### src/rtl/frame_io_pkg.sv
// Shared types and constants for the destination-frame read-back path.
package frame_io_pkg;

    localparam int PIX_W      = 8;
    localparam int LANES      = 4;
    localparam int WORD_W     = PIX_W * LANES;
    localparam int CNT_W      = 3;
    localparam int DEFAULT_AW = 19;

    typedef enum logic [1:0] {
        IDLE  = 2'd0,
        RUN   = 2'd1,
        DRAIN = 2'd2,
        DONE  = 2'd3
    } state_e;

    // Byte-lane keep mask for a word holding cnt pixels, lane 0 first.
    function automatic logic [LANES-1:0] keep_from_cnt(input logic [CNT_W-1:0] cnt);
        logic [LANES-1:0] keep;
        case (cnt)
            3'd0:    keep = 4'b0000;
            3'd1:    keep = 4'b0001;
            3'd2:    keep = 4'b0011;
            3'd3:    keep = 4'b0111;
            3'd4:    keep = 4'b1111;
            default: keep = 4'b0000;
        endcase
        return keep;
    endfunction

endpackage

### src/rtl/pix_packer.sv
// Four-lane byte packer: returned pixels fill lanes in order; a flush hands
// the current word out and restarts at lane 0 (or lane 1 when a byte lands
// in the same cycle). Lanes above the fill count always read as zero.
module pix_packer
    import frame_io_pkg::*;
(
    input  logic              clk,
    input  logic              rst_n,
    input  logic              clr_i,
    input  logic              byte_vld_i,
    input  logic [PIX_W-1:0]  byte_i,
    input  logic              flush_i,
    output logic [CNT_W-1:0]  cnt_o,
    output logic [WORD_W-1:0] word_o,
    output logic [LANES-1:0]  keep_o
);

    logic [WORD_W-1:0] lanes_q, lanes_d;
    logic [CNT_W-1:0]  cnt_q, cnt_d;

    // Next lane contents and fill count from flush and returning byte.
    always_comb begin
        lanes_d = lanes_q;
        cnt_d   = cnt_q;
        if (clr_i || flush_i) begin
            lanes_d = '0;
            cnt_d   = '0;
        end else begin
            lanes_d = lanes_q;
            cnt_d   = cnt_q;
        end
        if (byte_vld_i && !clr_i) begin
            case (cnt_d)
                3'd0: begin lanes_d[0*PIX_W +: PIX_W] = byte_i; cnt_d = 3'd1; end
                3'd1: begin lanes_d[1*PIX_W +: PIX_W] = byte_i; cnt_d = 3'd2; end
                3'd2: begin lanes_d[2*PIX_W +: PIX_W] = byte_i; cnt_d = 3'd3; end
                3'd3: begin lanes_d[3*PIX_W +: PIX_W] = byte_i; cnt_d = 3'd4; end
                default: begin lanes_d = lanes_d; cnt_d = cnt_d; end
            endcase
        end else begin
            cnt_d = cnt_d;
        end
    end

    // Lane and count registers.
    always_ff @(posedge clk or negedge rst_n) begin
        if (!rst_n) begin
            lanes_q <= '0;
            cnt_q   <= '0;
        end else begin
            lanes_q <= lanes_d;
            cnt_q   <= cnt_d;
        end
    end

    assign cnt_o  = cnt_q;
    assign word_o = lanes_q;
    assign keep_o = keep_from_cnt(cnt_q);

endmodule

### src/rtl/out_frame_reader.sv
// Destination-frame read-back: walks out_w*out_h pixels through a 1-cycle
// BRAM read port, packs them four per word and streams them out with
// valid/ready, while keeping a byte checksum and read/beat counters.
module out_frame_reader
    import frame_io_pkg::*;
#(
    parameter int AW = DEFAULT_AW
) (
    input  logic              clk,
    input  logic              rst_n,
    input  logic              start,
    output logic              busy,
    output logic              done,
    input  logic [15:0]       i_out_w,
    input  logic [15:0]       i_out_h,
    output logic              rd_en,
    output logic [AW-1:0]     rd_addr,
    input  logic [PIX_W-1:0]  rd_data,
    output logic [WORD_W-1:0] m_tdata,
    output logic [LANES-1:0]  m_tkeep,
    output logic              m_tlast,
    output logic              m_tvalid,
    input  logic              m_tready,
    output logic [31:0]       o_checksum,
    output logic [31:0]       o_mem_rd_count,
    output logic [31:0]       o_beat_count
);

    state_e            state_q;
    logic [31:0]       total_q;
    logic [31:0]       rd_idx_q;
    logic [31:0]       ret_cnt_q;
    logic              inflight_q;
    logic              busy_q;
    logic              done_q;
    logic [WORD_W-1:0] tdata_q;
    logic [LANES-1:0]  tkeep_q;
    logic              tlast_q;
    logic              tvalid_q;
    logic [31:0]       checksum_q;
    logic [31:0]       rd_cnt_q;
    logic [31:0]       beat_cnt_q;

    logic [31:0]       total_s;
    logic              start_acc_s;
    logic              hs_s;
    logic              out_free_s;
    logic              all_ret_s;
    logic              complete_s;
    logic              xfer_s;
    logic [3:0]        occ_s;
    logic              lane_ok_s;
    logic              rd_en_s;
    logic [CNT_W-1:0]  pack_cnt_s;
    logic [WORD_W-1:0] pack_word_s;
    logic [LANES-1:0]  pack_keep_s;

    assign total_s     = {16'd0, i_out_w} * {16'd0, i_out_h};
    assign start_acc_s = (state_q == IDLE) && start;
    assign hs_s        = tvalid_q && m_tready;
    assign out_free_s  = !tvalid_q || hs_s;
    assign all_ret_s   = (ret_cnt_q == total_q);
    assign occ_s       = {1'b0, pack_cnt_s} + {3'd0, inflight_q};

    // Transfer and read-issue decisions for the current cycle.
    always_comb begin
        complete_s = (pack_cnt_s == 3'd4) || (all_ret_s && (pack_cnt_s != 3'd0));
        if ((state_q == RUN) || (state_q == DRAIN)) begin
            xfer_s = complete_s && out_free_s;
        end else begin
            xfer_s = 1'b0;
        end
        // A new read needs a lane when its byte lands next cycle. With the
        // packer about to be full, that lane exists if the output register
        // will be free next cycle, since the full word then leaves exactly
        // as the byte arrives. This keeps reads gapless at one word per
        // four cycles while never dropping a byte under backpressure.
        lane_ok_s = (occ_s < 4'd4) || xfer_s || ((occ_s == 4'd4) && out_free_s);
        if (state_q == RUN) begin
            rd_en_s = (rd_idx_q < total_q) && lane_ok_s;
        end else begin
            rd_en_s = 1'b0;
        end
    end

    pix_packer u_packer (
        .clk        (clk),
        .rst_n      (rst_n),
        .clr_i      (start_acc_s),
        .byte_vld_i (inflight_q),
        .byte_i     (rd_data),
        .flush_i    (xfer_s),
        .cnt_o      (pack_cnt_s),
        .word_o     (pack_word_s),
        .keep_o     (pack_keep_s)
    );

    // Frame sequencing with registered busy/done.
    always_ff @(posedge clk or negedge rst_n) begin
        if (!rst_n) begin
            state_q <= IDLE;
            total_q <= '0;
            busy_q  <= 1'b0;
            done_q  <= 1'b0;
        end else begin
            case (state_q)
                IDLE: begin
                    done_q <= 1'b0;
                    if (start) begin
                        total_q <= total_s;
                        if (total_s == 32'd0) begin
                            state_q <= DONE;
                            done_q  <= 1'b1;
                            busy_q  <= 1'b0;
                        end else begin
                            state_q <= RUN;
                            busy_q  <= 1'b1;
                        end
                    end
                end
                RUN: begin
                    if (rd_en_s && ((rd_idx_q + 32'd1) == total_q)) begin
                        state_q <= DRAIN;
                    end
                end
                DRAIN: begin
                    if (hs_s && tlast_q) begin
                        state_q <= DONE;
                        done_q  <= 1'b1;
                        busy_q  <= 1'b0;
                    end
                end
                DONE: begin
                    state_q <= IDLE;
                    done_q  <= 1'b0;
                end
                default: begin
                    state_q <= IDLE;
                    busy_q  <= 1'b0;
                    done_q  <= 1'b0;
                end
            endcase
        end
    end

    // Read pointer, return tracking, counters and the output word register.
    always_ff @(posedge clk or negedge rst_n) begin
        if (!rst_n) begin
            rd_idx_q   <= '0;
            ret_cnt_q  <= '0;
            inflight_q <= 1'b0;
            checksum_q <= '0;
            rd_cnt_q   <= '0;
            beat_cnt_q <= '0;
            tdata_q    <= '0;
            tkeep_q    <= '0;
            tlast_q    <= 1'b0;
            tvalid_q   <= 1'b0;
        end else if (start_acc_s) begin
            rd_idx_q   <= '0;
            ret_cnt_q  <= '0;
            inflight_q <= 1'b0;
            checksum_q <= '0;
            rd_cnt_q   <= '0;
            beat_cnt_q <= '0;
            tvalid_q   <= 1'b0;
        end else begin
            inflight_q <= rd_en_s;
            if (rd_en_s) begin
                rd_idx_q <= rd_idx_q + 32'd1;
                rd_cnt_q <= rd_cnt_q + 32'd1;
            end
            if (inflight_q) begin
                ret_cnt_q  <= ret_cnt_q + 32'd1;
                checksum_q <= checksum_q + {24'd0, rd_data};
            end
            if (hs_s) begin
                beat_cnt_q <= beat_cnt_q + 32'd1;
            end
            if (xfer_s) begin
                tdata_q  <= pack_word_s;
                tkeep_q  <= pack_keep_s;
                tlast_q  <= all_ret_s;
                tvalid_q <= 1'b1;
            end else if (hs_s) begin
                tvalid_q <= 1'b0;
            end
        end
    end

    assign busy           = busy_q;
    assign done           = done_q;
    assign rd_en          = rd_en_s;
    assign rd_addr        = rd_idx_q[AW-1:0];
    assign m_tdata        = tdata_q;
    assign m_tkeep        = tkeep_q;
    assign m_tlast        = tlast_q;
    assign m_tvalid       = tvalid_q;
    assign o_checksum     = checksum_q;
    assign o_mem_rd_count = rd_cnt_q;
    assign o_beat_count   = beat_cnt_q;

endmodule

### config.mk
export PLATFORM = asap7
export DESIGN_NAME = out_frame_reader
export DESIGN_NICKNAME = d
export VERILOG_FILES = /design/src/rtl/frame_io_pkg.sv /design/src/rtl/pix_packer.sv /design/src/rtl/out_frame_reader.sv
export SDC_FILE = /design/constraint.sdc
export NUM_CORES = 1
export LEC_CHECK = 0
export BUFFER_PORTS_ARGS = -buffer_cell BUFx2_ASAP7_75t_R
export CAP_MARGIN = 20
export CORE_ASPECT_RATIO = 0.5
export CORE_MARGIN = 1
export CORE_UTILIZATION = 35
export CORNER = BC
export DETAILED_ROUTE_END_ITERATION = 8
export PLACE_DENSITY = 0.63
export SLEW_MARGIN = 15
export SYNTH_ARGS = -nofsm -noshare
export SYNTH_HDL_FRONTEND = slang
export SYNTH_SLANG_ARGS = --single-unit
### constraint.sdc
# times in ps, capacitances in fF
create_clock -name clk -period 890 [get_ports clk]
set_input_delay 44.5 -clock clk [delete_from_list [all_inputs] [get_ports clk]]
set_output_delay 44.5 -clock clk [all_outputs]
set_load 2 [all_outputs]
### asap7_excerpts/config.mk
# From asap7/config.mk (excerpt)
# The design's config.mk overrides what is set with ?=.
export DONT_USE_CELLS          = *x1p*_ASAP7* *xp*_ASAP7*
export DONT_USE_CELLS          += SDF* ICG*
export MIN_ROUTING_LAYER       ?= M2
export MIN_CLK_ROUTING_LAYER   ?= M4
export MAX_ROUTING_LAYER       ?= M7
### asap7_excerpts/tech.lef
# From asap7/lef/asap7_tech_1x_201209.lef (excerpt)
LAYER M2
  TYPE ROUTING ;
  DIRECTION HORIZONTAL ;
  WIDTH 0.018 ;
  PITCH 0.045 0.036 ;
END M2
LAYER M3
  TYPE ROUTING ;
  DIRECTION VERTICAL ;
  PITCH 0.036 ;
  WIDTH 0.018 ;
END M3
LAYER M4
  TYPE ROUTING ;
  DIRECTION HORIZONTAL ;
  PITCH 0.048 ;
  WIDTH 0.024 ;
END M4
LAYER M5
  TYPE ROUTING ;
  DIRECTION VERTICAL ;
  PITCH 0.048 ;
  WIDTH 0.024 ;
END M5
LAYER M6
  TYPE ROUTING ;
  DIRECTION HORIZONTAL ;
  PITCH 0.064 ;
  WIDTH 0.032 ;
END M6
LAYER M7
  TYPE ROUTING ;
  DIRECTION VERTICAL ;
  PITCH 0.064 ;
  WIDTH 0.032 ;
  TYPE ROUTING ;
  DIRECTION VERTICAL ;
END M7
# From asap7/lef/asap7sc7p5t_28_R_1x_220121a.lef (excerpt)
SITE asap7sc7p5t
  CLASS CORE ;
  SIZE 0.054 BY 0.270 ;
END asap7sc7p5t
### asap7_excerpts/setRC.tcl
# From asap7/setRC.tcl (excerpt)
# kohm/um and fF/um, for estimates until the routed wires are extracted.
set_layer_rc -layer M2 -resistance 4.62311E-02 -capacitance 1.84542E-01
set_layer_rc -layer M3 -resistance 3.63251E-02 -capacitance 1.53955E-01
set_layer_rc -layer M4 -resistance 2.03083E-02 -capacitance 1.89434E-01
set_layer_rc -layer M5 -resistance 1.93005E-02 -capacitance 1.71593E-01
set_layer_rc -layer M6 -resistance 1.18619E-02 -capacitance 1.76146E-01
set_layer_rc -layer M7 -resistance 1.25311E-02 -capacitance 1.47030E-01
set_wire_rc -signal -resistance 3.23151E-02 -capacitance 1.73323E-01
set_wire_rc -clock -resistance 5.13971E-02 -capacitance 1.44549E-01
### asap7_excerpts/cells.lib
/* Parts of the Liberty data used for synthesis and timing (excerpt, values as in the source). It
   holds, for a selection of cell families, the type with the most total area after synthesis (run
   1). It also covers part of the worst setup path after layout (run 1). Some of that path's arcs
   have their delay table, with only the index points near the path's slews and loads. The other
   tables are samples, cut to their first index points. Units and nominal conditions, the same in
   each file, are given once. Everything else is left out. */
/* asap7/lib/NLDM/asap7sc7p5t_AO_RVT_FF_nldm_211120.lib.gz */
library (asap7sc7p5t_AO_RVT_FF_nldm_211120) {
  delay_model : table_lookup;
  capacitive_load_unit (1,ff);
  leakage_power_unit : "1pW";
  time_unit : "1ps";
  voltage_unit : "1V";
  input_threshold_pct_fall : 50;
  input_threshold_pct_rise : 50;
  nom_temperature : 0;
  nom_voltage : 0.77;
  output_threshold_pct_fall : 50;
  output_threshold_pct_rise : 50;
  slew_lower_threshold_pct_fall : 10;
  slew_lower_threshold_pct_rise : 10;
  slew_upper_threshold_pct_fall : 90;
  slew_upper_threshold_pct_rise : 90;
  operating_conditions (PVT_0P77V_0C) {
    process : 1;
    temperature : 0;
    voltage : 0.77;
  }
  lu_table_template (delay_template_7x7_x1) {
    variable_1 : input_net_transition;
    variable_2 : total_output_net_capacitance;
  }
  cell (AO31x2_ASAP7_75t_R) {
    area : 0.23328;
    pin (Y) {
      direction : output;
      function : "(A1 * A2 * A3) + (B)";
      timing () {
        related_pin : "A3";
        timing_sense : positive_unate;
        timing_type : combinational;
        cell_rise (delay_template_7x7_x1) {
          index_1 ("20, 40");
          index_2 ("1.44, 2.88, 5.76");
          values ( \
            "17.8137, 20.3745, 24.7741", \
            "19.6127, 22.2168, 26.6674" \
          );
        }
      }
    }
    pin (A1) {
      direction : input;
      capacitance : 1.23661;
      rise_capacitance : 1.22024;
      fall_capacitance : 1.23661;
    }
    pin (A2) {
      direction : input;
      capacitance : 1.15767;
      rise_capacitance : 1.15767;
      fall_capacitance : 1.15603;
    }
    pin (A3) {
      direction : input;
      capacitance : 1.1476;
      rise_capacitance : 1.1476;
      fall_capacitance : 1.14603;
    }
    pin (B) {
      direction : input;
      capacitance : 0.995971;
      rise_capacitance : 0.995971;
      fall_capacitance : 0.99529;
    }
  }
}
/* asap7/lib/NLDM/asap7sc7p5t_INVBUF_RVT_FF_nldm_220122.lib.gz */
library (asap7sc7p5t_INVBUF_RVT_FF_nldm_211120) {
  lu_table_template (delay_template_7x7_x1) {
    variable_1 : input_net_transition;
    variable_2 : total_output_net_capacitance;
  }
  cell (BUFx2_ASAP7_75t_R) {
    area : 0.0729;
    pin (Y) {
      direction : output;
      function : "A";
      timing () {
        related_pin : "A";
        timing_sense : positive_unate;
        timing_type : combinational;
        cell_rise (delay_template_7x7_x1) {
          index_1 ("5, 10");
          index_2 ("5.76, 11.52, 23.04");
          values ( \
            "19.2469, 27.0069, 42.2618", \
            "20.7855, 28.5441, 43.7948" \
          );
        }
      }
    }
    pin (A) {
      direction : input;
      capacitance : 0.577042;
      rise_capacitance : 0.577042;
      fall_capacitance : 0.576706;
    }
  }
  cell (INVx1_ASAP7_75t_R) {
    area : 0.04374;
    pin (Y) {
      direction : output;
      function : "!A";
      timing () {
        related_pin : "A";
        timing_sense : negative_unate;
        timing_type : combinational;
        cell_rise (delay_template_7x7_x1) {
          index_1 ("20, 40");
          index_2 ("0.72, 1.44, 2.88, 5.76, 11.52");
          values ( \
            "8.68634, 11.5546, 16.0743, 23.6779, 38.7117", \
            "11.5826, 15.3862, 21.4407, 30.6086, 45.8807" \
          );
        }
      }
    }
    pin (A) {
      direction : input;
      capacitance : 0.683716;
      rise_capacitance : 0.683678;
      fall_capacitance : 0.683716;
    }
  }
}
/* asap7/lib/NLDM/asap7sc7p5t_SIMPLE_RVT_FF_nldm_211120.lib.gz */
library (asap7sc7p5t_SIMPLE_RVT_FF_nldm_250407) {
  lu_table_template (delay_template_7x7) {
    variable_1 : input_net_transition;
    variable_2 : total_output_net_capacitance;
  }
  cell (AND2x2_ASAP7_75t_R) {
    area : 0.08748;
    cell_leakage_power : 91.3895;
    leakage_power () {
      value : 91.3895;
    }
    pin (Y) {
      direction : output;
      function : "(A * B)";
    }
    pin (A) {
      direction : input;
      capacitance : 0.565527;
      rise_capacitance : 0.565527;
      fall_capacitance : 0.554236;
    }
    pin (B) {
      direction : input;
      capacitance : 0.577011;
      rise_capacitance : 0.576139;
      fall_capacitance : 0.577011;
    }
  }
  cell (AND5x1_ASAP7_75t_R) {
    area : 0.11664;
    pin (Y) {
      direction : output;
      function : "(A * B * C * D * E)";
      timing () {
        related_pin : "A";
        timing_sense : positive_unate;
        timing_type : combinational;
        cell_rise (delay_template_7x7) {
          index_1 ("10, 20");
          index_2 ("5.76, 11.52");
          values ( \
            "39.8409, 55.7626", \
            "42.3615, 58.2987" \
          );
        }
      }
    }
    pin (A) {
      direction : input;
      capacitance : 0.565781;
      rise_capacitance : 0.563914;
      fall_capacitance : 0.565781;
    }
    pin (B) {
      direction : input;
      capacitance : 0.521039;
      rise_capacitance : 0.521039;
      fall_capacitance : 0.510908;
    }
    pin (C) {
      direction : input;
      capacitance : 0.519626;
      rise_capacitance : 0.519626;
      fall_capacitance : 0.508592;
    }
    pin (D) {
      direction : input;
      capacitance : 0.519304;
      rise_capacitance : 0.519304;
      fall_capacitance : 0.507665;
    }
    pin (E) {
      direction : input;
      capacitance : 0.560405;
      rise_capacitance : 0.560405;
      fall_capacitance : 0.547897;
    }
  }
  cell (FAx1_ASAP7_75t_R) {
    area : 0.20412;
    cell_leakage_power : 145.43;
    leakage_power () {
      value : 145.43;
    }
    pin (CON) {
      direction : output;
      function : "(!A * !B) + (!A * !CI) + (!B * !CI)";
    }
    pin (SN) {
      direction : output;
      function : "(A * B * !CI) + (A * !B * CI) + (!A * B * CI) + (!A * !B * !CI)";
      timing () {
        related_pin : "B";
        timing_sense : non_unate;
        timing_type : combinational;
        cell_fall (delay_template_7x7) {
          index_1 ("5, 10, 20, 40");
          index_2 ("0.72, 1.44, 2.88");
          values ( \
            "26.0642, 35.2077, 53.072", \
            "27.3898, 36.5802, 54.5155", \
            "30.2927, 39.5261, 57.5141", \
            "35.8554, 45.5019, 63.7409" \
          );
        }
      }
    }
    pin (A) {
      direction : input;
      capacitance : 2.04328;
      rise_capacitance : 2.04328;
      fall_capacitance : 2.0414;
    }
    pin (B) {
      direction : input;
      capacitance : 2.24198;
      rise_capacitance : 2.23871;
      fall_capacitance : 2.24198;
    }
    pin (CI) {
      direction : input;
      capacitance : 1.65129;
      rise_capacitance : 1.64904;
      fall_capacitance : 1.65129;
    }
  }
  cell (XNOR2x2_ASAP7_75t_R) {
    area : 0.16038;
    pin (Y) {
      direction : output;
      function : "(A * B) + (!A * !B)";
      timing () {
        related_pin : "B";
        timing_sense : non_unate;
        timing_type : combinational;
        cell_rise (delay_template_7x7) {
          index_1 ("20, 40, 80");
          index_2 ("1.44, 2.88");
          values ( \
            "24.3823, 26.647", \
            "27.984, 30.251", \
            "33.1852, 35.4639" \
          );
        }
      }
    }
    pin (A) {
      direction : input;
      capacitance : 1.08224;
      rise_capacitance : 1.07583;
      fall_capacitance : 1.08224;
    }
    pin (B) {
      direction : input;
      capacitance : 1.01434;
      rise_capacitance : 1.01434;
      fall_capacitance : 0.918217;
    }
  }
}
/* asap7/lib/NLDM/asap7sc7p5t_SEQ_RVT_FF_nldm_220123.lib */
library (asap7sc7p5t_SEQ_RVT_FF_nldm_220123) {
  power_lut_template (passive_power_template_7x1) {
    variable_1 : input_transition_time;
  }
  cell (DFFASRHQNx1_ASAP7_75t_R) {
    area : 0.37908;
    leakage_power () {
      value : 190.671;
    }
    pin (QN) {
      direction : output;
      function : "IQN";
    }
    pin (CLK) {
      direction : input;
      capacitance : 0.503152;
      rise_capacitance : 0.503152;
      fall_capacitance : 0.502958;
      internal_power () {
        when : "(!D * !RESETN * !SETN * !QN)";
        rise_power (passive_power_template_7x1) {
          index_1 ("5, 10, 20");
          values ( \
            "0.3345, 0.32966, 0.324972" \
          );
        }
      }
    }
    pin (D) {
      direction : input;
      capacitance : 0.623429;
      rise_capacitance : 0.623429;
      fall_capacitance : 0.620511;
    }
    pin (RESETN) {
      direction : input;
      capacitance : 0.802909;
      rise_capacitance : 0.802909;
      fall_capacitance : 0.800303;
    }
    pin (SETN) {
      direction : input;
      capacitance : 1.16446;
      rise_capacitance : 1.16211;
      fall_capacitance : 1.16446;
    }
    ff (IQN,IQNN) {
      clear : "!SETN";
      clocked_on : "CLK";
      next_state : "!D";
      preset : "!RESETN";
    }
  }
}
# Yosys cells after proc, flatten, opt, wreduce, memory -nomap -nowiden
# Cells that the tools add are included.
# word_totals
regBits,270
inputBits,44
out_inout_bits,156
elab_cells,113
# op_classes
n_addsub,6
mul,1
magnitude_cmp,2
eq_ne,16
n_mux,39
n_bitwise,1
n_reduce_logical,32
# ops
op,count
$mux W32,12
$add A32 B1 Y32 const B,4
$eq A32 B32 Y1,2
$add A32 B8 Y32,1
$logic_not A32 Y1,1
$lt A32 B32 Y1,1
$mul A16 B16 Y32,1
$mux W8,4
$pmux W4 S4,1
$eq A3 B2 Y1 const B,4
$mux W1,12
$pmux W3 S4,1
$logic_and A1 B1 Y1,9
$reduce_bool A3 Y1,3
$mux W2,4
$pmux W2 S4,1
$reduce_bool A2 Y1,4
$eq A3 B1 Y1 const B,2
$logic_or A1 B1 Y1,6
$mux W3,2
$reduce_and A2 Y1,3
$reduce_and A3 Y1,2
$add A3 B1 Y4,1
$eq A2 B2 Y1 const B,2
12 further kinds,14

# Longest topological paths before layout
# Gate-level depths: netlist (run 1).
# depth
ltp_word,12
mapped_depth,27
depth_no_buf,24

# Hierarchy
# Synthesis (run 1) repeated with hierarchy kept, for this count alone.
# unflattened
hier_cells,2779
hier_area_um2,349.599
# modules_own_cells
mod,n_inst,cells_per_inst,area_per_inst_um2,seq_area_each_um2
out_frame_reader,1,2607,324.420,89.084
pix_packer,1,172,25.180,13.268

# Worst setup path before layout (run 1)
# No wires, ideal clock.
# synth_timing
kind,input to register
startpoint,input port i_out_w[0]
endpoint,register state_q[1]
setup_ps,14.9
arrival_time_ps,698.7
required_time_ps,875.1
setup_slack_ps,176.4
cell_stages,26
n_path_buf,3
cell_sequence,BUFx2 -> BUFx2 -> BUFx2 -> AND2x2 -> FAx1 -> INVx1 -> FAx1 -> INVx1 -> FAx1 -> INVx1 -> FAx1 -> INVx1 -> FAx1 -> INVx1 -> FAx1 -> NAND2x1 -> AND3x1 -> AND2x2 -> OAI21x1 -> NAND3x1 -> AND5x1 -> AND5x1 -> AND5x1 -> AND5x1 -> AO31x2 -> AND4x2
# synth_via
elab_chain_len,5
# synth_lines
item,line,source
start: declaration,out_frame_reader.sv:14,"input logic [15:0] i_out_w,"
$mul A16 B16 Y32,out_frame_reader.sv:58,"assign total_s = {16'd0, i_out_w} * {16'd0, i_out_h};"
$logic_not A32 Y1,out_frame_reader.sv:111,if (total_s == 32'd0) begin
$mux W2,out_frame_reader.sv:111,
$mux W2,out_frame_reader.sv:109,if (start) begin
$pmux W2 S4,out_frame_reader.sv:106,case (state_q)
end signal: assignment,out_frame_reader.sv:112,state_q <= DONE;
end signal: assignment,out_frame_reader.sv:116,state_q <= RUN;
end signal: assignment,out_frame_reader.sv:123,state_q <= DRAIN;
end: declaration,out_frame_reader.sv:29,state_e state_q;
# No other way between the ends. The select of a mux whose other input is x is not followed.
# A chain may end at the register's enable or synchronous reset.

# Final worst setup path (run 1)
# layout_timing
startpoint,input port i_out_h[9]
endpoint,register state_q[1]
# layout_via
elab_chain_len,5
# layout_lines
item,line,source
start: declaration,out_frame_reader.sv:15,"input logic [15:0] i_out_h,"
$mul A16 B16 Y32,out_frame_reader.sv:58,
$logic_not A32 Y1,out_frame_reader.sv:111,
$mux W2,out_frame_reader.sv:111,
$mux W2,out_frame_reader.sv:109,
$pmux W2 S4,out_frame_reader.sv:106,
# No other way between the ends. The select of a mux whose other input is x is not followed.

# The excerpt's cells in the synthesized netlist (run 1)
# synth_cells_by_type
cell,count,total_area_um2
DFFASRHQNx1,270,102.352
FAx1,189,38.579
AND2x2,307,26.856
XNOR2x2,159,25.500
INVx1,552,24.144
BUFx2,150,10.935
AND5x1,14,1.633
AO31x2,2,0.467
types not in the excerpt (37),1184,122.530
all cells,2827,352.996

# Worst setup path after layout (run 1), arc by arc
# Extracted parasitics: loads include the wires, and delays are computed at the effective capacitance, not at the whole load.
# layout_launch
kind,input to register
input_arrival_ps,44.5
# layout_path_arcs
cell,arc,edge_in_out,wire_delay_in_ps,input_slew_ps,fanout,load_fF,arc_delay_ps,out_arrival_ps
BUFx2,A -> Y,rise -> rise,0.1,0.2,19,18.27,25.2,69.7
AND2x2,B -> Y,rise -> rise,15.9,78.9,1,2.19,27.9,113.6
FAx1,A -> SN,rise -> fall,0.2,12.4,1,0.80,29.8,143.6
INVx1,A -> Y,fall -> rise,0.1,20.5,1,1.69,12.4,156.0
FAx1,CI -> SN,rise -> fall,0.1,15.4,1,1.12,34.1,190.3
INVx1,A -> Y,fall -> rise,0.2,26.5,1,1.77,13.9,204.3
FAx1,CI -> SN,rise -> fall,0.1,17.4,1,0.80,30.7,235.2
INVx1,A -> Y,fall -> rise,0.0,21.3,1,2.94,16.4,251.6
FAx1,B -> SN,rise -> fall,0.5,22.4,1,0.75,31.3,283.5
INVx1,A -> Y,fall -> rise,0.0,20.8,1,2.44,14.8,298.3
FAx1,B -> SN,rise -> fall,0.2,19.6,1,0.76,30.7,329.2
INVx1,A -> Y,fall -> rise,0.0,20.8,1,1.72,12.5,341.8
FAx1,CI -> SN,rise -> fall,0.1,15.7,7,6.97,105.6,447.5
XOR2x2,B -> Y,fall -> rise,0.6,139.0,5,4.09,50.6,498.8
AND4x1,C -> Y,rise -> rise,0.4,19.0,2,1.72,27.1,526.2
AND2x2,A -> Y,rise -> rise,0.1,16.6,3,2.88,19.2,545.5
AO21x1,A2 -> Y,rise -> rise,0.2,12.8,1,0.86,14.8,560.5
AO221x1,A1 -> Y,rise -> rise,0.1,9.1,2,1.82,24.7,585.3
AO21x1,A2 -> Y,rise -> rise,0.1,16.1,3,2.92,21.5,606.9
XNOR2x2,B -> Y,rise -> rise,0.3,20.8,2,1.83,25.1,632.2
AND5x1,A -> Y,rise -> rise,0.1,10.2,1,0.65,25.8,658.1
AND5x1,E -> Y,rise -> rise,0.0,11.8,3,4.08,39.2,697.3
AO31x2,A3 -> Y,rise -> rise,0.7,32.0,1,0.82,17.8,715.7
AND4x2,B -> Y,rise -> rise,0.1,11.6,1,0.90,25.1,740.9
# layout_path_end
arrival_time_ps,741.0
required_time_ps,933.5
setup_slack_ps,192.5

==> results of run 1 <==
-- flip-flops by register name (all words and copies together) (netlist names) --
| signal | count |
|---|---|
| m_tkeep | 4 |
| u_packer.word_o | 32 |
| rd_idx_q | 32 |
| done | 1 |
| state_q | 2 |
| o_mem_rd_count | 32 |
| u_packer.cnt_o | 3 |
| m_tlast | 1 |
| m_tdata | 32 |
| o_checksum | 32 |
| ret_cnt_q | 32 |
| busy | 1 |
| total_q | 32 |
| o_beat_count | 32 |
| m_tvalid | 1 |
| inflight_q | 1 |
-- Yosys cell counts, types with 7 or more instances --
master                     n  area [µm²]
AND2x2_ASAP7_75t_R       307        26.9
AND3x1_ASAP7_75t_R       154        13.5
AND4x1_ASAP7_75t_R        18        1.84
AND5x1_ASAP7_75t_R        14        1.63
AO21x1_ASAP7_75t_R       142        12.4
AO221x1_ASAP7_75t_R       13        1.90
AO22x1_ASAP7_75t_R         9        1.18
AOI211x1_ASAP7_75t_R      12        2.10
AOI21x1_ASAP7_75t_R       34        3.97
BUFx2_ASAP7_75t_R        150        10.9
DFFASRHQNx1_ASAP7_75t_R  270         102
FAx1_ASAP7_75t_R         189        38.6
INVx1_ASAP7_75t_R        552        24.1
MAJx2_ASAP7_75t_R         36        4.72
NAND2x1_ASAP7_75t_R      148        12.9
NOR2x1_ASAP7_75t_R        58        5.07
OA211x2_ASAP7_75t_R       37        4.32
OA21x2_ASAP7_75t_R        88        8.98
OAI21x1_ASAP7_75t_R       56        6.53
OAI22x1_ASAP7_75t_R        7        1.02
OR2x2_ASAP7_75t_R         77        6.74
OR3x1_ASAP7_75t_R         94        8.22
OR4x1_ASAP7_75t_R         53        5.41
OR5x1_ASAP7_75t_R         24        2.80
XNOR2x2_ASAP7_75t_R      159        25.5
XOR2x2_ASAP7_75t_R        84        13.5
-- through the flow --
| stage | worst slack [ps] | power (mW) | cell area (µm²) |
|---|---|---|---|
| after floorplan | 176 | 2.94 | 365 |
| after global placement | 144 | 3.17 | 374 |
| after detailed placement | 141 | 3.19 | 374 |
| after CTS | 201 | 3.62 | 383 |
| after global routing | 169 | 3.76 | 383 |
| final | 193 | 3.60 | 383 |
-- layer usage --
| layer | GRT usage, % | wire length, µm |
|---|---|---|
| M7 | 0 | 0 |
| M6 | 0 | 0 |
| M5 | 1.51 | 267 |
| M4 | 1.19 | 553 |
| M3 | 16.2 | 3740 |
| M2 | 19.1 | 2980 |
-- kinds of logic (layout without fill, tap and decap cells) --
logic type	count (synthesis)	count (layout)	synth area share [%]
buffers and inverters	709	789	10.2
other	1	270	0.0124
AOI/OAI and AO/OA	417	417	12.9
xor gates and xnor gates	243	243	11.0
adders and majority gates	225	225	12.3
DFF	270	270	29.0
and+or+nand+nor	962	962	24.6
-- repair_timing --
item	in CTS	in global routing
resized for setup	0	0
hold endpoints to repair	23	0
hold buffers	1	0
setup buffers	0	0
endpoints found under the setup margin	0	0
-- final timing paths --
| path | startpoint | to | slack [ps] | depth (start not counted) |
|---|---|---|---|---|
| max in group asynchronous | rst_n | o_beat_count[14] | 761 | 3 |
| worst max-delay path | i_out_h[9] | state_q[1] | 193 | 24 |
| worst max register to register | total_q[7] | o_mem_rd_count[26] | 391 | 13 |
| min in group clk | rd_data[1] | u_packer.word_o[25] | 2 | 2 |
| worst min-delay path | rst_n | rd_idx_q[1] | -1 | 2 |
| worst min register to register | m_tkeep[3] | m_tkeep[3] | 39 | 1 |
-- where the power goes --
group          leakage (nW)  internal [mW]  switching [mW]
registers              30.5          0.328         0.00845
clock network          8.40          0.261           0.179
logic                   210           1.33            1.49
total                   249           1.92            1.68
-- area by class of cell --
| type | count | area share [%] |
|---|---|---|
| repair buffers | 208 | 4.09 |
| clock buffers | 20 | 1.97 |
| clock inverters | 8 | 0.259 |
| well taps | 206 | 1.57 |
| inverters | 553 | 6.31 |
| flip-flops and latches | 270 | 26.7 |
| multi-input cells | 1847 | 56.0 |
| tie cells | 270 | 3.08 |
==> run summary, run 1 <==
After global routing the overflow that remains totals 0. The count of buffers added on input and output ports is 199. The tree is rooted in a BUFx16f_ASAP7_75t_R.

Data on the critical path is required at its endpoint by 934 ps. The buffer and inverter count on the worst path was 6. The area growth from synthesis to layout is 8.60%. The worst hold-check slack was -1.38 ps. The tools report the antenna cell count as 0. In the routed layout, each cell is associated on average with a via count of 7.27. The number of placed instances, taps included, is 3352.

The final critical path takes up 78.4% of the cycle. In the layout the commonest cells are INVx1_ASAP7_75t_R, AND2x2_ASAP7_75t_R, DFFASRHQNx1_ASAP7_75t_R, TIEHIx1_ASAP7_75t_R, BUFx2_ASAP7_75t_R. The first global-routing pass estimated 11.9 mm of wire. The area used by multi-input combinational logic was 215 µm²; the number of library cell types mapped by synthesis was 45.

The DRC marker count from the first detailed-route iteration came out at 681. The logs give 5.82 mm for the post-DP HPWL and 0 for the number of max-slew violations in the final report. The final critical path time including I/O delays and setup came out at 697 ps.

After filler insertion, the fill cell instance count of the layout stands at 4877. The tools report the via count of the first global-routing pass as 22600. Across the whole layout, storage elements account for 102 µm². The clock drives 270 sinks. The signal on the critical path passes through BUFx2 -> AND2x2 -> FAx1 -> INVx1 -> FAx1 -> INVx1 -> FAx1 -> INVx1 -> FAx1 -> INVx1 -> FAx1 -> INVx1 -> FAx1 -> XOR2x2 -> AND4x1 -> AND2x2 -> AO21x1 -> AO221x1 -> AO21x1 -> XNOR2x2 -> AND5x1 -> AND5x1 -> AO31x2 -> AND4x2.

Most frequently used flop master after synthesis: DFFASRHQNx1_ASAP7_75t_R. The run gives 35.5% as the effective utilization at floorplan. For this block, the routed nets add up to 7.54 mm of wire. The width of the chip is 46.9 µm. The logs give 24600 for the via count of the routed design and 16 for the number of buffers created by CTS. Worst path arrival time: 741 ps. The number of hold-slack violations in the final timing report was 2; the source-to-sink clock delay at the later pin of the worst-skew pair was 64 ps. STA classifies the critical path endpoint as a flop. DRC violation count after routing: 0. The tools report the routability congestion estimate from global placement as 0.568. Setup violations remaining at the end of the flow were counted as 0.

The worst vdd rail ir drop is 0.00872 V. The final reports fail on negative hold slack. The cell area that synthesis handed to floorplanning was 353 µm². The total routing usage reported by global routing is 7.82%, and the average routed wire per standard cell is 2.23 µm. Cells fill 38.6% of the core in the end. The count of non-filler cells in the finished layout was 3382. The average footprint of a synthesized cell is 0.125 µm². The proportion of synthesized flip-flops having asynchronous set or reset is 100%. Clock-pin slew was measured on the worst setup and hold paths at 21 ps. TritonCTS built the clock tree. The floorplan step defined a die boundary enclosing 1150 µm².

The first detailed-routing pass ran for 4 iterations. Static timing analysis puts the maximum clock frequency at 1430 MHz. Leaving out fill and tap cells, the most frequent cell in the layout is INVx1_ASAP7_75t_R. The run gives 249 nW as the static leakage. The run finished, with violations left. From bottom edge to top edge, the die measures 24.5 µm.

The total number of yosys warnings came out at 1. The class of the tightest hold or removal check was in2async. On the worst path, the slowest cell contributes a delay of 106 ps. Power per unit of standard cell area: 9400 nW/µm². For the final database, setup skew stands at 10.4 ps.

The worst setup path is of the in2reg kind. Slowest cell on the critical path: FAx1_ASAP7_75t_R. Of all nets on the critical path, the largest fanout is 19. The logs give 1 for the depth of the CTS H-tree and 3 for the deepest clock path buffer count. The tools report the number of nets with antenna violations after routing as 0. In this run, synthesis produced a sequential element count of 270. For the max-slew headroom at the worst pin, the log shows 27.4%. In this design, the critical path's most frequently occurring cell is FAx1_ASAP7_75t_R. In this run the core area contains 82 standard-cell rows. The kind of cell with the highest combined delay on the critical path was adder cells. Entering global routing, the biggest net connects 113 pins. The post-synthesis instance total is 2827. Summed over all failing endpoints, the final setup total negative slack is 0 ps. The fraction of final layout cells with drive strength greater than 1 is 32.9%.

Startpoint class of the critical path: an input port. Setup repair after global routing left no endpoint under its margin. The number of violations of the max-capacitance limit was 0; the worst-margin pin slew was 232 ps.

The number of top-level pins was 200; the sequential fraction of the synthesis area was 29.0%. The run gives 3399 as the net count of the finished layout. The floorplan step defined a core boundary enclosing 994 µm².
Power figures use the tool's default switching activity.
==> run 2, diff against run 1 <==
--- a/config.mk
+++ b/config.mk
@@ -12,7 +12,7 @@
 export CORE_UTILIZATION = 35
 export CORNER = BC
 export DETAILED_ROUTE_END_ITERATION = 8
-export PLACE_DENSITY = 0.63
+export PLACE_DENSITY = 0.65
 export SLEW_MARGIN = 15
 export SYNTH_ARGS = -nofsm -noshare
 export SYNTH_HDL_FRONTEND = slang
==> constraint.sdc (replaced) <==
# times in ps, capacitances in fF
create_clock -name clk -period 590 [get_ports clk]
set_input_delay 29.5 -clock clk [delete_from_list [all_inputs] [get_ports clk]]
set_output_delay 29.5 -clock clk [all_outputs]
set_load 2 [all_outputs]
==> run 2 against run 1 <==
Against the previous run:
- the run ends with negative hold slack, negative setup slack unresolved
- first-iteration DRC count fell by 4.4%
- cell area up 7.1%
- non-clock buffer count grew 271
- worst setup slack worse by 200 ps
- final cell count is 8.0% higher
- largest power group unchanged
- critical path type unchanged
- sequential cell count stayed put
- worst hold slack gained 1.3 ps
- critical path depth up 2
- clock power increased by 55%
- count of clock-buffer cells in the layout increased by 3
- die area did not move
==> run summary, run 2 (same netlist as run 1, synthesis figures left out) <==
Per-cell via count in the routed design: 6.94 (was 7.27). The DRC marker count from the first detailed-route iteration is 651 (was 681), and the final clock period utilization by the worst path is 100%. Width of the chip: 46.9 µm (unchanged). The path type of the worst setup path was in2reg (unchanged).

The logs give 3670 (was 3399) for the net count of the finished layout and 0 (unchanged) for the antenna cell count. Setup repair after global routing could not meet its margin everywhere. The run gives 7.99% (was 7.82%) as the total routing usage reported by global routing. Top library cells by usage in the layout, fill and taps aside: INVx1_ASAP7_75t_R, AND2x2_ASAP7_75t_R, DFFASRHQNx1_ASAP7_75t_R, TIEHIx1_ASAP7_75t_R, BUFx3_ASAP7_75t_R (was INVx1_ASAP7_75t_R, AND2x2_ASAP7_75t_R, DFFASRHQNx1_ASAP7_75t_R, TIEHIx1_ASAP7_75t_R, BUFx2_ASAP7_75t_R).

The number of max-slew violations in the final report came out at 0 (unchanged). The logs give -2.56 ps (was 193 ps) for the setup slack of the critical path after layout and 4 (unchanged) for the number of detailed-routing iterations run before antenna repair. The sink of the worst hold path is u_packer.word_o[8]. The die height came out at 24.5 µm (unchanged). The total length of routed wires is 7.61 mm (was 7.54 mm). The buffer and inverter count on the worst path works out to 8 (was 6).

The flow ran to the end, but the final reports show violations. The logs give 82 (unchanged) for the number of rows in the core area and 633 ps (was 934 ps) for the data required time of the worst path. The via count of the routed design came out at 25300 (was 24600). The worst hold path begins at rd_data[0]. The run gives 12.2 mm (was 11.9 mm) as the wire length of the first global-routing pass.

The routability congestion estimate from global placement is 0.583 (was 0.568). The tools report the number of top-level pins as 200 (unchanged). The most common library cell in the layout ignoring fill and taps was INVx1_ASAP7_75t_R (unchanged). The worst reg2reg path endpoint was state_q[1] (was o_mem_rd_count[26]). The post-place setup slack was -93.0 ps (was 141 ps); the source-to-sink clock delay at the later pin of the worst-skew pair was 63 ps (was 64 ps). Power per unit of standard cell area: 17200 nW/µm² (was 9400 nW/µm²).

The standard cell core area is 994 µm² (unchanged). The tools report the clock root buffer master as BUFx16f_ASAP7_75t_R (unchanged). Depth of the CTS H-tree: 1 (unchanged). The worst-margin pin slew was 233 ps (was 232 ps). The tools report the post-DP HPWL as 6.09 mm (was 5.82 mm). TritonCTS built the clock tree.

The logs give 410 µm² (was 383 µm²) for the summed area of non-filler cells in the final layout and 0 (unchanged) for the number of violations of the max-capacitance limit. The effective utilization at floorplan was 35.5% (unchanged). The tools report the via count of the first global-routing pass as 24100 (was 22600).

The total placed instance area is 396 µm² (was 374 µm²), and the count of buffers from port buffering is 199 (unchanged). The area of the die is 1150 µm² (unchanged), and the fraction of final layout cells with drive strength greater than 1 is 38.3% (was 32.9%). The tools report the final standard cell utilization of the core as 41.3% (was 38.6%).

The cell occurring most often along the worst timing path is FAx1_ASAP7_75t_R (unchanged). The number of cell instances on the worst register-to-register path is 11 (was 13), and the worst path arrival time is 636 ps (was 741 ps). The run gives 0 (unchanged) as the remaining global-route overflow. Average routed wire per standard cell: 2.08 µm (was 2.23 µm). For the final setup skew, the log shows 8.67 ps (was 10.4 ps). The tools report the final total negative setup slack as -2.94 ps (was 0 ps).

The area overhead of the layout relative to synthesis was 16.3% (was 8.60%); the worst hold-check slack was -0.120 ps (was -1.38 ps). Failing checks: negative hold slack, negative setup slack (was negative hold slack). The kind of cell with the highest combined delay on the critical path was adder cells (unchanged).

Instance count along the most critical hold path: 3. The static leakage is 274 nW (was 249 nW), and the clock sink count is 270 (unchanged). The class of the tightest hold or removal check was in2reg (was in2async).

The worst-path maximum fanout is 10 (was 19), and the worst reg-to-reg setup slack is 105 ps (was 391 ps). For the number of hold-slack violations in the final timing report, the log shows 1 (was 2). The deepest clock path buffer count was 3 (unchanged); the largest net degree at the start of global routing was 113 (unchanged). Timing would allow up to 1690 MHz.

The number of buffers created by CTS came out at 16 (unchanged). Critical path capture point type: a flop (unchanged). The max-slew headroom at the worst pin was 27.1% (was 27.4%); the number of nets with antenna violations after routing was 0 (unchanged).

The tools report the post-route total power as 7.08 mW (was 3.60 mW). The stage delay of the slowest cell on the critical path came out at 44 ps (was 106 ps). The tools report the origin of the critical flop-to-flop path as rd_idx_q[1] (was total_q[7]). For the finished layout, the period the worst path requires is 593 ps.

The slowest cell on the critical path is FAx1_ASAP7_75t_R (unchanged). The run gives 2 (was 0) as the total setup violations reported at the end of the flow. The worst vdd rail ir drop is 0.0207 V (was 0.00872 V). The startpoint class of the critical path was an input port (unchanged).

Clock transition time at the flip-flop clock pins of the worst setup and hold paths: 23 ps (was 21 ps). The tools report the DRC violation count after routing as 0 (unchanged).
run 2: cell types whose count changed in the layout (fill, tap and decap cells not counted), sizes merged:
cell,delta
BUF,+274
INV,-4
CKINVDC,+1
run 2: cell type report:
cell class / instances / area, µm²
clock buffer: 23 / 8.15
tap: 206 / 6.01
clock inverter: 5 / 0.919
fill: 4819 / 583
timing repair buffer: 479 / 41.4
tie: 270 / 11.8
multi-input combinational: 1847 / 216
sequential: 270 / 102
inverter: 553 / 24.2
run 2: worst max path at each step:
stage	to	cells after the start	slack [ps]	startpoint
after floorplan	state_q[1]	25	-66	i_out_h[3]
after global placement	state_q[1]	24	-90	i_out_w[6]
after detailed placement	state_q[1]	23	-93	i_out_h[1]
after CTS	state_q[1]	25	0.008	i_out_h[3]
after global routing	state_q[1]	27	-26	i_out_h[2]
final	state_q[1]	26	-3	i_out_h[1]
run 2: where the power goes:
group / internal [mW] / switching (mW)
Clock: 0.418 / 0.265
Sequential: 0.496 / 0.0127
Combinational: 3.32 / 2.57
Total: 4.23 / 2.84
run 2: through the flow:
step                std cells  hold WS (ps)
floorplan                3096          12.6
global placement         3589          38.7
detailed placement       3589          38.8
CTS                      3652         0.760
global route             3653         0.115
finish                   3653        -0.120
run 2: worst reg2reg max path, delay by kind of cell (launching register included):
kind                      cells  stage delay (ps)
AOI/OAI and AO/OA             1               20
xor gates and xnor gates      1               21
and+or+nand+nor               9              369
DFF                           1               60
run 2: what timing repair did:
action	in CTS	in global routing
hold endpoints to repair	80	0
pin swaps	47	18
setup buffers	26	1
gates resized for setup	41	26
hold buffers	13	0
setup endpoints to repair	3	4
run 2: metal layers:
| metal | wire [µm] | up-vias | share of wire [%] | track usage [%] |
|---|---|---|---|---|
| M6 | 0 | 0 | 0 | 0 |
| M5 | 268 | 0 | 3.5 | 1.58 |
| M4 | 570 | 215 | 7.5 | 1.11 |
| M1 | - | 9442 | - | - |
| M3 | 3880 | 1222 | 51 | 17.2 |
| M7 | 0 | - | 0 | 0 |
| M2 | 2890 | 14500 | 38 | 18.8 |
==> run 3, diff against run 2 <==
--- a/config.mk
+++ b/config.mk
@@ -12,7 +12,7 @@
 export CORE_UTILIZATION = 35
 export CORNER = BC
 export DETAILED_ROUTE_END_ITERATION = 8
-export PLACE_DENSITY = 0.65
+export PLACE_DENSITY = 0.63
 export SLEW_MARGIN = 15
 export SYNTH_ARGS = -nofsm -noshare
 export SYNTH_HDL_FRONTEND = slang
==> constraint.sdc (replaced) <==
# times in ps, capacitances in fF
create_clock -name clk -period 605 [get_ports clk]
set_input_delay 30.25 -clock clk [delete_from_list [all_inputs] [get_ports clk]]
set_output_delay 30.25 -clock clk [all_outputs]
set_load 2 [all_outputs]
==> run 3 against run 2 <==
Against the previous run:
- first-iteration DRC count down 2.9%
- largest power group unchanged
- routed wire length up 2.6%
- via count up 1.1%
- die area unchanged
- worst hold slack better by 4.2 ps
- final cell count up 0.38%
- global-route usage up 0.14 points
- sequential cell count unchanged
- combinational power down 2%
- the run now ends clean
- worst setup slack better by 19 ps
- highest routed layer unchanged
==> run summary, run 3 (same netlist as run 1, synthesis figures left out) <==
The most common library cell in the layout ignoring fill and taps was INVx1_ASAP7_75t_R (unchanged). For the standard cell core area, the log shows 994 µm² (unchanged). Path type of the worst setup path: in2reg (unchanged).

The class of the tightest hold or removal check is in2reg (unchanged). The clock root buffer master was BUFx16f_ASAP7_75t_R (unchanged). The wire length of the first global-routing pass was 12.4 mm (was 12.2 mm).

The run gives 1 (unchanged) as the depth of the CTS H-tree. The per-cell via count in the routed design is 6.99 (was 6.94). Count of buffers from port buffering: 199 (unchanged). The run gives 7.81 mm (was 7.61 mm) as the total length of routed wires. The average routed wire per standard cell came out at 2.13 µm (was 2.08 µm). The tools report the setup slack of the critical path after layout as 16.2 ps (was -2.56 ps).

The largest net degree at the start of global routing was 97 (was 113); the total setup violations reported at the end of the flow was 0 (was 2). The clock transition time at the flip-flop clock pins of the worst setup and hold paths is 18 ps (was 23 ps). The tools report the worst path arrival time as 631 ps (was 636 ps). The final total negative setup slack is 0 ps (was -2.94 ps), and the final critical path time including I/O delays and setup is 589 ps. The DRC violation count after routing was 0 (unchanged); the die height was 24.5 µm (unchanged).

The number of fillers in the final layout is 4887 (was 4819). The width of the chip is 46.9 µm (unchanged). The logs give 0.583 (about the same) for the routability congestion estimate from global placement and 4 (unchanged) for the number of detailed-routing iterations run before antenna repair. The logs give 62 ps (was 63 ps) for the source-to-sink clock delay at the later pin of the worst-skew pair and 16 (unchanged) for the number of buffers created by CTS.

The clock sink count came out at 270 (unchanged). The logs give 0 (unchanged) for the remaining global-route overflow and 0 (was 1) for the number of hold-slack violations in the final timing report. The area used by multi-input combinational logic came out at 216 µm² (about the same). The worst-path maximum fanout was 11 (was 10).

The tools report the total routing usage reported by global routing as 8.14% (was 7.99%). The flow ran to the end, and the final reports show no timing, DRC or antenna violations. The worst hold-check slack was 4.07 ps (was -0.120 ps). The run gives 41.3% (about the same) as the final standard cell utilization of the core.

The deepest clock path buffer count was 3 (unchanged); the max-slew headroom at the worst pin was 28.3% (was 27.1%). The tools report the number of top-level pins as 200 (unchanged). The logs give 0.0155 V (was 0.0207 V) for the worst vdd rail ir drop and 25600 (was 25300) for the via count of the routed design. For the post-DP HPWL, the log shows 6.22 mm (was 6.09 mm). Dividing the final minimum period by the clock period gives 97.3%. The data required time of the worst path was 647 ps (was 633 ps); the DRC marker count from the first detailed-route iteration was 632 (was 651). The net count of the finished layout is 3686 (was 3670), and the antenna cell count is 0 (unchanged). The number of cell instances on the worst register-to-register path was 11 (unchanged). The area of the die came out at 1150 µm² (unchanged). The logs give 6.89 mW (was 7.08 mW) for the post-route total power and 397 µm² (was 396 µm²) for the total placed instance area.

Stage delay of the slowest cell on the critical path: 45 ps (was 44 ps). For the count of placed standard cells including taps, the log shows 3593 (was 3589). The run gives 82 (unchanged) as the number of rows in the core area. Top library cells by usage in the layout, fill and taps aside: INVx1_ASAP7_75t_R, AND2x2_ASAP7_75t_R, DFFASRHQNx1_ASAP7_75t_R, TIEHIx1_ASAP7_75t_R, BUFx3_ASAP7_75t_R (unchanged). The number of max-slew violations in the final report is 0 (unchanged), and the instance count along the most critical hold path is 3 (unchanged). The slowest cell on the critical path is FAx1_ASAP7_75t_R (unchanged).

For the static leakage, the log shows 274 nW (about the same). The tools report the startpoint class of the critical path as an input port (unchanged). The worst-margin pin slew is 230 ps (was 233 ps), and the number of violations of the max-capacitance limit is 0 (unchanged).

The effective utilization at floorplan is 35.5% (unchanged), and the post-place setup slack is -67.5 ps (was -93.0 ps). Static timing analysis puts the maximum clock frequency at 1700 MHz. The critical path capture point type is a flop (unchanged). TritonCTS built the clock tree. The final setup skew is 8.07 ps (was 8.67 ps). The logs give 3667 (was 3653) for the count of non-filler cells in the finished layout and 23900 (was 24100) for the via count of the first global-routing pass.

The power per unit of standard cell area works out to 16800 nW/µm² (was 17200 nW/µm²). The summed area of non-filler cells in the final layout came out at 411 µm² (was 410 µm²). The logs give 102 µm² (unchanged) for the area taken by flip-flops and latches and 0 (unchanged) for the number of nets with antenna violations after routing. Area overhead of the layout relative to synthesis: 16.4% (was 16.3%). Setup repair after global routing could not meet its margin everywhere. The fraction of final layout cells with drive strength greater than 1 was 38.6% (was 38.3%).
-- run 3: worst paths after layout --
kind,start,to,slack [ps]
setup / recovery,i_out_w[1],state_q[1],16
hold / removal,i_out_h[0],total_q[0],4
setup reg to reg,rd_idx_q[0],state_q[1],117
hold reg to reg,m_tkeep[3],m_tkeep[3],39
max in group asynchronous,rst_n,ret_cnt_q[16],470
min in group asynchronous,rst_n,rd_idx_q[10],12
-- run 3: critical path, delay by kind of cell --
family | cells | cell delay [ps]
AND/OR/NAND/NOR | 9 | 209
adder cells (fa/ha/maj) | 4 | 142
buffers and inverters | 6 | 111
XOR/XNOR | 4 | 95
AO/OA/AOI/OAI | 2 | 36
-- run 3: timing repair --
item                                    in CTS  in global routing
setup buffers                                6                 29
gates resized for setup                      0                 59
pin swaps                                    4                 68
endpoints found under the hold margin      103                  0
hold buffers                                14                  0
cloned                                       0                  0
endpoints found under the setup margin       2                  4
-- run 3: final cells by class --
class                           instances  share of cell area (%)
Tap cell                              206                    1.46
Clock buffer                           19                    1.80
Multi-Input combinational cell       1847                    52.5
Clock inverter                          7                   0.202
Sequential cell                       270                    24.9
Tie cell                              270                    2.88
Inverter                              553                    5.89
Timing Repair Buffer                  495                    10.3
-- run 3: metal layers --
metal	global-route usage [%]	vias to the layer above	wire length [µm]
M1	-	9477	-
M2	19.3	14700	3000
M3	17.5	1261	4000
M4	1.19	212	554
M5	1.41	0	246
M6	0	0	0
M7	0	-	0
-- run 3: power by group --
group / internal [mW] / switching, mW / total (mW)
logic: 3.25 / 2.52 / 5.77
clock network: 0.374 / 0.256 / 0.630
registers: 0.483 / 0.0125 / 0.496
total: 4.10 / 2.79 / 6.89
